File: config.mk
export PLATFORM = asap7
export DESIGN_NAME = fetch_mode_ctrl
export DESIGN_NICKNAME = d
export VERILOG_FILES = /design/src/rtl/fetch_mode_ctrl.sv
export SDC_FILE = /design/constraint.sdc
export NUM_CORES = 1
export LEC_CHECK = 0
export ABC_AREA = 1
export ABC_CLOCK_PERIOD_IN_PS = 420
export CAP_MARGIN = 0
export CORE_MARGIN = 1.2
export CORE_UTILIZATION = 63
export CORNER = TC
export CTS_BUF_LIST = BUFx8_ASAP7_75t_R
export CTS_CLUSTER_DIAMETER = 8
export DETAILED_ROUTE_END_ITERATION = 16
export DONT_BUFFER_PORTS = 1
export PLACE_DENSITY = 0.85
export SYNTH_ARGS = -nofsm -noshare
export SYNTH_HDL_FRONTEND = slang
export SYNTH_SLANG_ARGS = --single-unit
export TNS_END_PERCENT = 10
File: constraint.sdc
# times in ps, capacitances in fF
create_clock -name clk -period 420 [get_ports clk]
set_input_delay 84 -clock clk [delete_from_list [all_inputs] [get_ports clk]]
set_output_delay 84 -clock clk [all_outputs]
set_load 5 [all_outputs]
File: src/rtl/fetch_mode_ctrl.sv
// Fetch-region controller: tracks NORMAL/SWI/EXC/HWI/HALT and forms the physical fetch
// address from the region (mode) and the core's offset, with single-cycle PC redirects.
module fetch_mode_ctrl (
  input  logic       clk,
  input  logic       rst_n,
  input  logic [3:0] pc_in,
  input  logic       swi_req,
  input  logic       exc_req,
  input  logic       hwi_req,
  input  logic       iret,
  output logic [5:0] phys_addr,
  output logic [1:0] mode,
  output logic       pc_load,
  output logic [3:0] pc_load_val,
  output logic       hwi_ack,
  output logic       swi_drop,
  output logic       fault
);

  typedef enum logic [2:0] {NORMAL, SWI, EXC, HWI, HALT} state_t;

  state_t     state;
  logic [3:0] saved_pc;

  // Region bits never take a carry from the offset: the 4-bit offset wraps in place.
  assign phys_addr = {mode, pc_load ? pc_load_val : pc_in};

  always_ff @(posedge clk or negedge rst_n) begin
    if (!rst_n) begin
      state       <= NORMAL;
      mode        <= 2'b00;
      saved_pc    <= '0;
      pc_load     <= 1'b0;
      pc_load_val <= '0;
      hwi_ack     <= 1'b0;
      swi_drop    <= 1'b0;
      fault       <= 1'b0;
    end else begin
      pc_load     <= 1'b0;
      pc_load_val <= '0;
      hwi_ack     <= 1'b0;
      swi_drop    <= 1'b0;
      case (state)
        NORMAL: begin
          if (exc_req || hwi_req || swi_req) begin
            saved_pc <= pc_in;
            pc_load  <= 1'b1;
            if (exc_req) begin
              state <= EXC;
              mode  <= 2'b10;
            end else if (hwi_req) begin
              state   <= HWI;
              mode    <= 2'b11;
              hwi_ack <= 1'b1;
            end else begin
              state <= SWI;
              mode  <= 2'b01;
            end
          end
        end
        SWI, EXC, HWI: begin
          // Handlers never nest: a new SWI is reported as dropped, HWI stays pending.
          swi_drop <= swi_req;
          if (exc_req) begin
            state <= HALT;
            mode  <= 2'b10;
            fault <= 1'b1;
          end else if (iret) begin
            state       <= NORMAL;
            mode        <= 2'b00;
            pc_load     <= 1'b1;
            pc_load_val <= saved_pc;
          end
        end
        HALT: begin
          mode  <= 2'b10;
          fault <= 1'b1;
        end
        default: begin
          state <= NORMAL;
          mode  <= 2'b00;
        end
      endcase
    end
  end

endmodule
==> summary.md, run 1 <==
| Metric | Value |
|---|---|
| Fin nets | `120` |
| GRT overflow | `0` |
| Worst-case clock skew | `a little under 1 ps` |
| Die Span Y | `6.96 µm` |
| Drt wl/cell | `approximately 1.4 µm` |
| Final setup viols | `0` |
| P per Cell Area | `between 10,000 and 15,000 mW/mm²` |
| Initial DRT Pass Iterations | `2` |
| Largest net degree at the start of global routing | `18` |
| Critical Path Fanout Max | `9` |
| Synthesis-to-layout area growth | `14.5%` |
| Final period util | `between 60% and 70%` |
| M4 wire len | `about 19 µm` |
| Uppermost routed layer | `M5` |
| Root Buffer | `BUFx8` |
| Post_cts resized | `0` |
| DIE AREA | `a little under 50 µm²` |
| GPL Wtd Cong | `about 0.46` |
| Hold crit path type | `in -> async` |
| CP Cell Sequence | `NOR2x1 > AO21x1` |
| Async set or reset register ratio after synthesis | `100%` |
| CP bufs+invs | `0` |
| CTS Buffer Depth | `2` |
| Synth area leaders | `DFFASRHQNx1 (49%), NOR2x1 (11%), OAI21x1 (8.0%), NAND2x1 (7.3%), INVx1 (6.3%)` |
| Core outline area | `19.4 µm²` |
| Routed wl M3 | `around 96 µm` |
| RSZ-0062 raised after global routing | `no` |
| Worst-path clk slew | `between 10 and 15 ps` |
| Final Hold Fails | `0` |
| Critical Path AT | `between 150 and 200 ps` |
| Diode count | `0` |
| Yosys reg bits | `17` |
| M2 WL | `just over 60 µm` |
| # DRC | `0` |
| Cell Rows | `16` |
| Fin Setup TNS | `0 ps` |
| Skew-Pair Late Insertion Delay | `43 ps` |
| Hpwl dp | `167 µm` |
| Yosys warns | `1` |
| Worst-Margin Slew | `111 ps` |
| Max Cap Viol | `0` |
| Slowest stage cell, crit path | `DFFASRHQNx1` |
| Slowest stage delay, CP | `~90 ps` |
| Post-CTS Setup Bufs | `0` |
| Port Buffer Count | `0` |
| DR iter-0 viols | `31` |
| Crit path from | `pc_load$_DFF_PN0_` |
| First-pass GRT wire length | `~340 µm` |
| Max-slew headroom | `65.3%` |
| Share of the synthesized area in the top cell type | `49.2%` |
| Startpoint types | `flop` |
| # IOs | `26` |
| Leak | `8.16 nW` |
| Die width | `a little under 7 µm` |
| Via count | `755` |
| Register area share after synthesis | `about half` |
| Starting density of the core | `between 60 and 70%` |
| Post-Syn Area | `13.1 µm²` |
| Vias per cell | `about 5.4` |
| Core Util, Final | `a little under 80%` |
| Maximum clock rate | `roughly 3500 MHz` |
| Detail Route Antenna Nets | `0` |
| Largest area contributor in the netlist | `DFFASRHQNx1` |
| Most used DFF post-synth | `DFFASRHQNx1` |
| CTS Sinks | `17` |
| Syn avg cell area | `0.141 µm²` |
| CTS tree | `built` |
| Library cells used by synthesis | `16` |
| Setup CP Type | `reg -> out` |
| Maximum vdd drop | `5.28 mV` |
| Hold-fix buffers at CTS | `0` |
| Critical Path RT | `between 300 and 400 ps` |
| Proportion of layout cells with a drive suffix above 1 | `about 7.3%` |
| All-Layer GR Usage | `between 5 and 6%` |
| Final min period | `roughly 280 ps` |
| Mapped Cells | `93` |
| Critical R2R Launch | `state[1]$_DFFE_PN0P_` |
| H-tree Lvls | `1` |
| Crit. End Element | `output pin` |
| Largest delay share family, worst path | `flip-flops` |
| Vias in the first global route | `slightly above 800` |
| Status | `finished, final reports clean` |
| Post-Route WL | `194 µm` |
| CTS buffer count | `3` |
| Slew Limit Fails | `0` |
-- layer usage --
metal | global-route usage (%) | vias up
M1 | - | 290
M7 | 0 | -
M2 | 9.46 | 404
M5 | 3.66 | 0
M4 | 2.04 | 20
M6 | 0 | 0
M3 | 11.8 | 41
-- synth_stat cells, types with 2 or more instances --
master        n
OAI21x1       9
NOR2x1       16
NAND2x1      11
AO21x1        4
BUFx2         3
DFFASRHQNx1  17
NOR3x1        2
INVx1        19
NAND2x2       2
NAND3x1       4
-- worst register-to-register path, stage by stage (launching register included) --
cell,delay [ps]
DFFASRHQNx1,81
NAND2x2,38
NAND2x2,20
NOR2x1,32
OAI21x1,17
NAND2x1,18
-- final timing paths --
| kind | endpoint | slack [ps] | cells after the start |
|---|---|---|---|
| max reg2reg | mode[0]$_DFFE_PN0P_ | 197 | 5 |
| min | saved_pc[3]$_DFFE_PN0P_ | 16 | 0 |
| min reg2reg | saved_pc[2]$_DFFE_PN0P_ | 59 | 1 |
| max | phys_addr[1] | 138 | 2 |
| min in group clk | hwi_ack$_DFF_PN0_ | 40 | 1 |
| max in group asynchronous | pc_load_val[2]$_DFF_PN0_ | 392 | 0 |
-- power by group --
group	internal (mW)	switching (mW)
clock network	0.0247	0.0146
registers	0.0655	0.0196
logic	0.0252	0.0731
total	0.115	0.107
-- state kept, by name, indices dropped and copies added (netlist names) --
name	count
pc_load_val	4
pc_load	1
saved_pc	4
hwi_ack	1
swi_drop	1
state	3
mode	2
fault	1
-- logic make-up (layout without fill, tap and decap cells) --
| logic type | after synthesis | count (layout) | synth area share (%) |
|---|---|---|---|
| flops | 17 | 17 | 49.2 |
| other cells | 1 | 17 | 0.334 |
| compound gates | 13 | 13 | 10.7 |
| simple gates | 39 | 39 | 31.1 |
| buf+inv | 23 | 23 | 8.69 |
-- cells in the final DEF, fill, tap and decap left out --
master       netlist  final
INVx1             19     20
DFFASRHQNx1       17     17
TIEHIx1            1     17
NOR2x1            16     16
NAND2x1           11     11
OAI21x1            9      9
AO21x1             4      4
NAND3x1            4      4
BUFx8              0      3
NAND2x2            2      2
NOR3x1             2      2
OR3x2              1      1
AND3x1             1      1
NOR2x2             1      1
OR2x4              1      1
-- per-stage QoR --
stage	hold WS (ps)	setup WS, ps	area (µm²)	power [mW]	std cells
2_1_floorplan	56.8	200	13.8	0.181	109
3_3_place_gp	58.0	187	14.4	0.183	137
3_5_place_dp	59.3	184	14.4	0.185	137
4_1_cts	15.7	137	15.0	0.224	141
5_1_grt	14.5	130	15.0	0.232	141
6_report	15.6	138	15.0	0.223	141
-- area by class of cell --
cell class / count / area [µm²]
tie cells: 17 / 0.744
inverters: 19 / 0.831
well taps: 32 / 0.933
fillers: 98 / 4.37
multi-input cells: 52 / 5.47
flip-flops and latches: 17 / 6.44
clock buffers: 3 / 0.525
clock inverters: 1 / 0.0437
Note: power is estimated with default switching activity, not from simulation.
==> inputs of run 2 (changes only) <==
--- a/config.mk
+++ b/config.mk
@@ -6,7 +6,7 @@
 export NUM_CORES = 1
 export LEC_CHECK = 0
 export ABC_AREA = 1
-export ABC_CLOCK_PERIOD_IN_PS = 420
+export ABC_CLOCK_PERIOD_IN_PS = 280
 export CAP_MARGIN = 0
 export CORE_MARGIN = 1.2
 export CORE_UTILIZATION = 63
==> constraint.sdc (replaced) <==
# times in ps, capacitances in fF
create_clock -name clk -period 280 [get_ports clk]
set_input_delay 56 -clock clk [delete_from_list [all_inputs] [get_ports clk]]
set_output_delay 56 -clock clk [all_outputs]
set_load 5 [all_outputs]
==> run 2 against run 1 <==
Global-route usage rose by 0.28 points. Largest power group unchanged. Worst hold slack got worse by 3.9 ps. Clock-buffer cell count did not move. Register-to-register slack got worse by 140 ps. Flip-flop and latch count did not move. Critical endpoint unchanged. Worst setup slack got worse by 110 ps. Highest routed layer unchanged. Final cell count rose by 0.71%. Via count rose by 3.4%. Combinational power rose by 52%.
==> summary.md, run 2 (synthesis gave the netlist of run 1 again) <==
| Metric | Value |
|---|---|
| Area occupied by multi-input gates | `5.47 µm² (unchanged)` |
| Skew-Pair Late Insertion Delay | `44 ps (about the same)` |
| Core Util, Final | `77.8% (+0.38 points)` |
| Setup CP Type | `reg -> out` |
| Leading cell type in the layout, fill and taps excluded | `INVx1` |
| M2 WL | `64 µm (+4.9%)` |
| Final period util | `91.4%` |
| Max-slew headroom | `65.6% (+0.30 points)` |
| Starting density of the core | `67.6% (unchanged)` |
| Detail Route Antenna Nets | `0 (unchanged)` |
| Final setup viols | `0 (unchanged)` |
| CTS tree | `built` |
| H-tree Lvls | `1 (unchanged)` |
| DR iter-0 viols | `8 (-74%)` |
| Slew Limit Fails | `0 (unchanged)` |
| Hold crit path type | `in -> reg` |
| GPL Wtd Cong | `0.468 (+2.6%)` |
| CTS Sinks | `17 (unchanged)` |
| Cell Rows | `16 (unchanged)` |
| Critical Path RT | `224 ps (-112 ps)` |
| Critical Path AT | `200 ps (+2 ps)` |
| Die Span Y | `6.96 µm (unchanged)` |
| Fin Setup TNS | `0 ps (unchanged)` |
| Final non-filler cell total | `142 (+0.71%)` |
| All-Layer GR Usage | `5.77% (+0.28 points)` |
| Leak | `8.23 nW (+0.84%)` |
| Slowest stage delay, CP | `90 ps (about the same)` |
| Port Buffer Count | `0 (unchanged)` |
| Maximum clock rate | `just under 4000 MHz` |
| Vias in the first global route | `786 (-4.4%)` |
| Maximum vdd drop | `7.62 mV (+44%)` |
| Diode count | `0 (unchanged)` |
| CP Cell Sequence | `NOR2x1 > AO21x1` |
| Final min period | `roughly 260 ps` |
| CTS Buffer Depth | `2 (unchanged)` |
| Critical Path Fanout Max | `9 (unchanged)` |
| Worst-path clk slew | `14 ps (about the same)` |
| Fill cell count | `92 (-6.1%)` |
| CTS buffer count | `3 (unchanged)` |
| P per Cell Area | `22,300 mW/mm² (+50%)` |
| Worst-case clock skew | `1.79 ps (+0.820 ps)` |
| Die width | `6.96 µm (unchanged)` |
| Root Buffer | `BUFx8` |
| Routed wl M3 | `98 µm (+2.1%)` |
| Post-placement cell count | `137 (unchanged)` |
| Max Cap Viol | `0 (unchanged)` |
| First-pass GRT wire length | `351 µm (+3.8%)` |
| Initial DRT Pass Iterations | `2 (unchanged)` |
| # DRC | `0 (unchanged)` |
| Startpoint types | `flop` |
| RSZ-0062 raised after global routing | `no` |
| Core outline area | `19.4 µm² (unchanged)` |
| Most frequent cells in the layout | `INVx1 (20), DFFASRHQNx1 (17), TIEHIx1 (17)` |
| DIE AREA | `48.4 µm² (unchanged)` |
| Post-Route WL | `203 µm (+4.6%)` |
| Top flop regs | `pc_load_val x4, saved_pc x4, state x3` |
| Vias per cell | `5.50 (+2.7%)` |
| # IOs | `26 (unchanged)` |
| Crit. End Element | `output pin` |
| Uppermost routed layer | `M5` |
| Largest net degree at the start of global routing | `18 (unchanged)` |
| Final Hold Fails | `0 (unchanged)` |
| Drt wl/cell | `1.43 µm (+3.9%)` |
| Slowest stage cell, crit path | `DFFASRHQNx1` |
| Fin nets | `121 (+0.83%)` |
| Proportion of layout cells with a drive suffix above 1 | `8.18% (+0.84 points)` |
| Via count | `781 (+3.4%)` |
| M4 wire len | `22 µm (+16%)` |
| Hpwl dp | `167 µm (-0.12%)` |
| Worst-Margin Slew | `110 ps (-0.959 ps)` |
| Register Area | `6.44 µm² (unchanged)` |
| Post_cts resized | `0 (unchanged)` |
| Status | `finished, final reports clean` |
| GRT overflow | `0 (unchanged)` |
| Synthesis-to-layout area growth | `15.0%` |
-- run 2: cell count changes in the layout (fill, tap and decap cells not counted) --
cell / delta
BUFx2: +1
-- run 2: timing repair --
item | CTS | global route
setup buffers | 0 | 0
hold buffers | 1 | 0
hold endpoints to repair | 17 | 0
-- run 2: critical path: cells and delay by family (launching register included) --
kind | cells | cell delay (ps)
AOI/OAI and AO/OA | 1 | 41
and+or+nand+nor | 1 | 24
DFF | 1 | 90
-- run 2: path summary, 6_finish.rpt --
| kind | startpoint | end | slack, ps | cells past startpoint |
|---|---|---|---|---|
| hold reg to reg | saved_pc[2]$_DFFE_PN0P_ | saved_pc[2]$_DFFE_PN0P_ | 59 | 1 |
| max in group asynchronous | rst_n | saved_pc[2]$_DFFE_PN0P_ | 243 | 1 |
| min in group asynchronous | rst_n | hwi_ack$_DFF_PN0_ | 18 | 1 |
| setup / recovery | pc_load$_DFF_PN0_ | phys_addr[1] | 24 | 2 |
| setup reg to reg | state[1]$_DFFE_PN0P_ | mode[0]$_DFFE_PN0P_ | 58 | 5 |
| hold / removal | hwi_req | hwi_ack$_DFF_PN0_ | 12 | 1 |
-- run 2: stage by stage --
stage	power (mW)	area (µm²)	setup WS, ps	hold slack (ps)
floorplan	0.272	13.8	68.0	34.8
finish	0.336	15.1	24.2	11.8
global route	0.349	15.1	17.8	12.0
detailed placement	0.278	14.4	51.7	35.1
CTS	0.338	15.1	24.2	11.8
global placement	0.275	14.4	61.5	35.2
-- run 2: metal layers --
| layer | track usage, % | up-vias |
|---|---|---|
| M7 | 0 | - |
| M6 | 0 | 0 |
| M5 | 3.57 | 0 |
| M4 | 2.63 | 17 |
| M3 | 11.5 | 64 |
| M2 | 10.7 | 408 |
| M1 | - | 292 |
-- run 2: report_power, final --
| group | internal, mW | switching [mW] | leakage (nW) |
|---|---|---|---|
| clock | 0.0370 | 0.0223 | 0.742 |
| sequential | 0.0982 | 0.0297 | 2.77 |
| combinational | 0.0380 | 0.111 | 4.72 |
| total | 0.173 | 0.163 | 8.23 |
-- run 2: cell type report --
cell class,instances,share of cell area [%]
clock inverter,1,0.290
clock buffer,3,3.49
multi-input combinational,52,36.3
tap,32,6.20
sequential,17,42.8
timing repair buffer,1,0.484
inverter,19,5.52
tie,17,4.94
==> inputs of run 3 (changes only) <==
--- a/config.mk
+++ b/config.mk
@@ -9,13 +9,13 @@
 export ABC_CLOCK_PERIOD_IN_PS = 280
 export CAP_MARGIN = 0
 export CORE_MARGIN = 1.2
-export CORE_UTILIZATION = 63
+export CORE_UTILIZATION = 45
 export CORNER = TC
 export CTS_BUF_LIST = BUFx8_ASAP7_75t_R
 export CTS_CLUSTER_DIAMETER = 8
 export DETAILED_ROUTE_END_ITERATION = 16
 export DONT_BUFFER_PORTS = 1
-export PLACE_DENSITY = 0.85
+export PLACE_DENSITY = 0.66
 export SYNTH_ARGS = -nofsm -noshare
 export SYNTH_HDL_FRONTEND = slang
 export SYNTH_SLANG_ARGS = --single-unit
==> run 3 against run 2 <==
Maximum frequency down 0.24%. Sequential share of layout area down 0.49 points. Worst hold slack better by 0.18 ps. Clock-buffer cell count unchanged. Critical path depth unchanged. Register-to-register slack better by 2 ps. Flip-flop and latch count unchanged. Wire length down 3.9%. Die area up 25%. Final cell count up 4.2%. Critical path type unchanged. Total power down 0.27%.
==> summary.md, run 3 (synthesis gave the netlist of run 1 again) <==
| Metric | Value |
|---|---|
| Status | `finished, final reports clean` |
| CTS Sinks | `17 (unchanged)` |
| CTS Buffer Depth | `2 (unchanged)` |
| Critical Path RT | `224 ps (about the same)` |
| Starting density of the core | `47.7% (-20 points)` |
| Post-Route WL | `195 µm (-3.9%)` |
| GRT overflow | `0 (unchanged)` |
| CTS buffer count | `3 (unchanged)` |
| Critical R2R Launch | `state[1]$_DFFE_PN0P_` |
| Worst-path clk slew | `13 ps (about the same)` |
| Final Power | `335 µW (-0.27%)` |
| Vias per cell | `5.01 (-9.0%)` |
| Max Cap Viol | `0 (unchanged)` |
| Maximum clock rate | `3900 MHz (-0.24%)` |
| Most frequent cells in the layout | `INVx1 (20), DFFASRHQNx1 (17), TIEHIx1 (17)` |
| Final setup viols | `0 (unchanged)` |
| Die width | `7.79 µm (+12%)` |
| Die Span Y | `7.79 µm (+12%)` |
| Worst-case clock skew | `1.19 ps (-0.599 ps)` |
| Hold crit path type | `in -> reg` |
| Area occupied by multi-input gates | `5.47 µm² (unchanged)` |
| GPL Wtd Cong | `0.450 (-3.8%)` |
| Slew Limit Fails | `0 (unchanged)` |
| Root Buffer | `BUFx8` |
| Hold Startpoint | `hwi_req` |
| Max-slew headroom | `66.0% (+0.40 points)` |
| # DRC | `0 (unchanged)` |
| Register Area | `6.44 µm² (unchanged)` |
| Detail Route Antenna Nets | `0 (unchanged)` |
| Skew-Pair Late Insertion Delay | `44 ps (about the same)` |
| P per Cell Area | `22,000 mW/mm² (-1.4%)` |
| Maximum vdd drop | `10.1 mV (+33%)` |
| Worst setup endpoint | `phys_addr[1]` |
| Synthesis-to-layout area growth | `16.4%` |
| Leak | `8.23 nW (unchanged)` |
| Final hold slack | `11.9 ps (+0.182 ps)` |
| Initial DRT Pass Iterations | `2 (unchanged)` |
| RSZ-0062 raised after global routing | `no` |
| Core outline area | `27.4 µm² (+42%)` |
| Final period util | `91.6% (+0.22 points)` |
| Fin nets | `121 (unchanged)` |
| CTS tree | `built` |
| Port Buffer Count | `0 (unchanged)` |
| Leading cell type in the layout, fill and taps excluded | `INVx1` |
| DIE AREA | `60.7 µm² (+25%)` |
| Crit. End Element | `output pin` |
| H-tree Lvls | `1 (unchanged)` |
| R2r setup slk | `61 ps (+2 ps)` |
| Drt wl/cell | `1.32 µm (-7.8%)` |
| Diode count | `0 (unchanged)` |
| Proportion of layout cells with a drive suffix above 1 | `8.18% (unchanged)` |
| First-pass GRT wire length | `336 µm (-4.3%)` |
| Hpwl dp | `162 µm (-3.3%)` |
| Crit path from | `pc_load$_DFF_PN0_` |
| R2R cell count | `5 (unchanged)` |
| Post_cts resized | `0 (unchanged)` |
| Vias in the first global route | `755 (-3.9%)` |
| Critical Path Fanout Max | `9 (unchanged)` |
| DR iter-0 viols | `4 (-4)` |
| Startpoint types | `flop` |
| Via count | `741 (-5.1%)` |
| All-Layer GR Usage | `4.58% (-1.2 points)` |
| Cell Rows | `19 (+3)` |
| Reg-to-reg endpoint | `mode[0]$_DFFE_PN0P_` |
| Worst-Margin Slew | `109 ps (-1.29 ps)` |
| Top flop regs | `pc_load_val x4, saved_pc x4, state x3` |
| Fill cell count | `134 (+46%)` |
| Final min period | `256 ps (+0.610 ps)` |
| Final Hold Fails | `0 (unchanged)` |
| Fin Setup TNS | `0 ps (unchanged)` |
| # IOs | `26 (unchanged)` |
| Critical Path AT | `200 ps (about the same)` |
| Largest net degree at the start of global routing | `18 (unchanged)` |
| Setup CP Type | `reg -> out` |
## run 3: per-stage QoR
step	std cells	worst slack, ps	util, %	cell area [µm²]
detailed placement	143	56.0	53.2	14.6
global route	148	17.2	55.6	15.2
global placement	143	60.0	53.2	14.6
finish	148	23.6	55.6	15.2
floorplan	109	68.0	-	13.8
CTS	148	22.7	55.6	15.2
## run 3: layer usage
| metal | wire, µm | GRT usage (%) |
|---|---|---|
| M4 | 21 | 2.15 |
| M3 | 83 | 8.17 |
| M5 | 17 | 3.42 |
| M6 | 0 | 0 |
| M2 | 72 | 9.10 |
| M7 | 0 | 0 |
## run 3: worst min-delay path by stage
stage | to | slack [ps] | cells past startpoint
detailed placement | saved_pc[1]$_DFFE_PN0P_ | 35 | 0
CTS | hwi_ack$_DFF_PN0_ | 12 | 1
global placement | pc_load_val[1]$_DFF_PN0_ | 35 | 0
global route | hwi_ack$_DFF_PN0_ | 12 | 1
floorplan | fault$_DFFE_PN0P_ | 35 | 0
finish | hwi_ack$_DFF_PN0_ | 12 | 1
## run 3: report_power, final
| part | switching (mW) | total, mW | internal (mW) |
|---|---|---|---|
| registers | 0.0295 | 0.128 | 0.0982 |
| logic | 0.110 | 0.148 | 0.0380 |
| clock network | 0.0228 | 0.0598 | 0.0370 |
## run 3: what timing repair did
action                    CTS  global route
setup buffers               0             0
hold buffers                1             0
hold endpoints to repair   17             0
## run 3: layout make-up
cell class	count	share of cell area [%]
Sequential cell	17	42.3
Timing Repair Buffer	1	0.478
Tap cell	38	7.27
Inverter	19	5.45
Clock buffer	3	3.44
Clock inverter	1	0.287
Multi-Input combinational cell	52	35.9
Tie cell	17	4.88
## run 3: critical path, stage by stage, from the launching register on
cell and delay, ps:
DFFASRHQNx1 90, NOR2x1 24, AO21x1 41
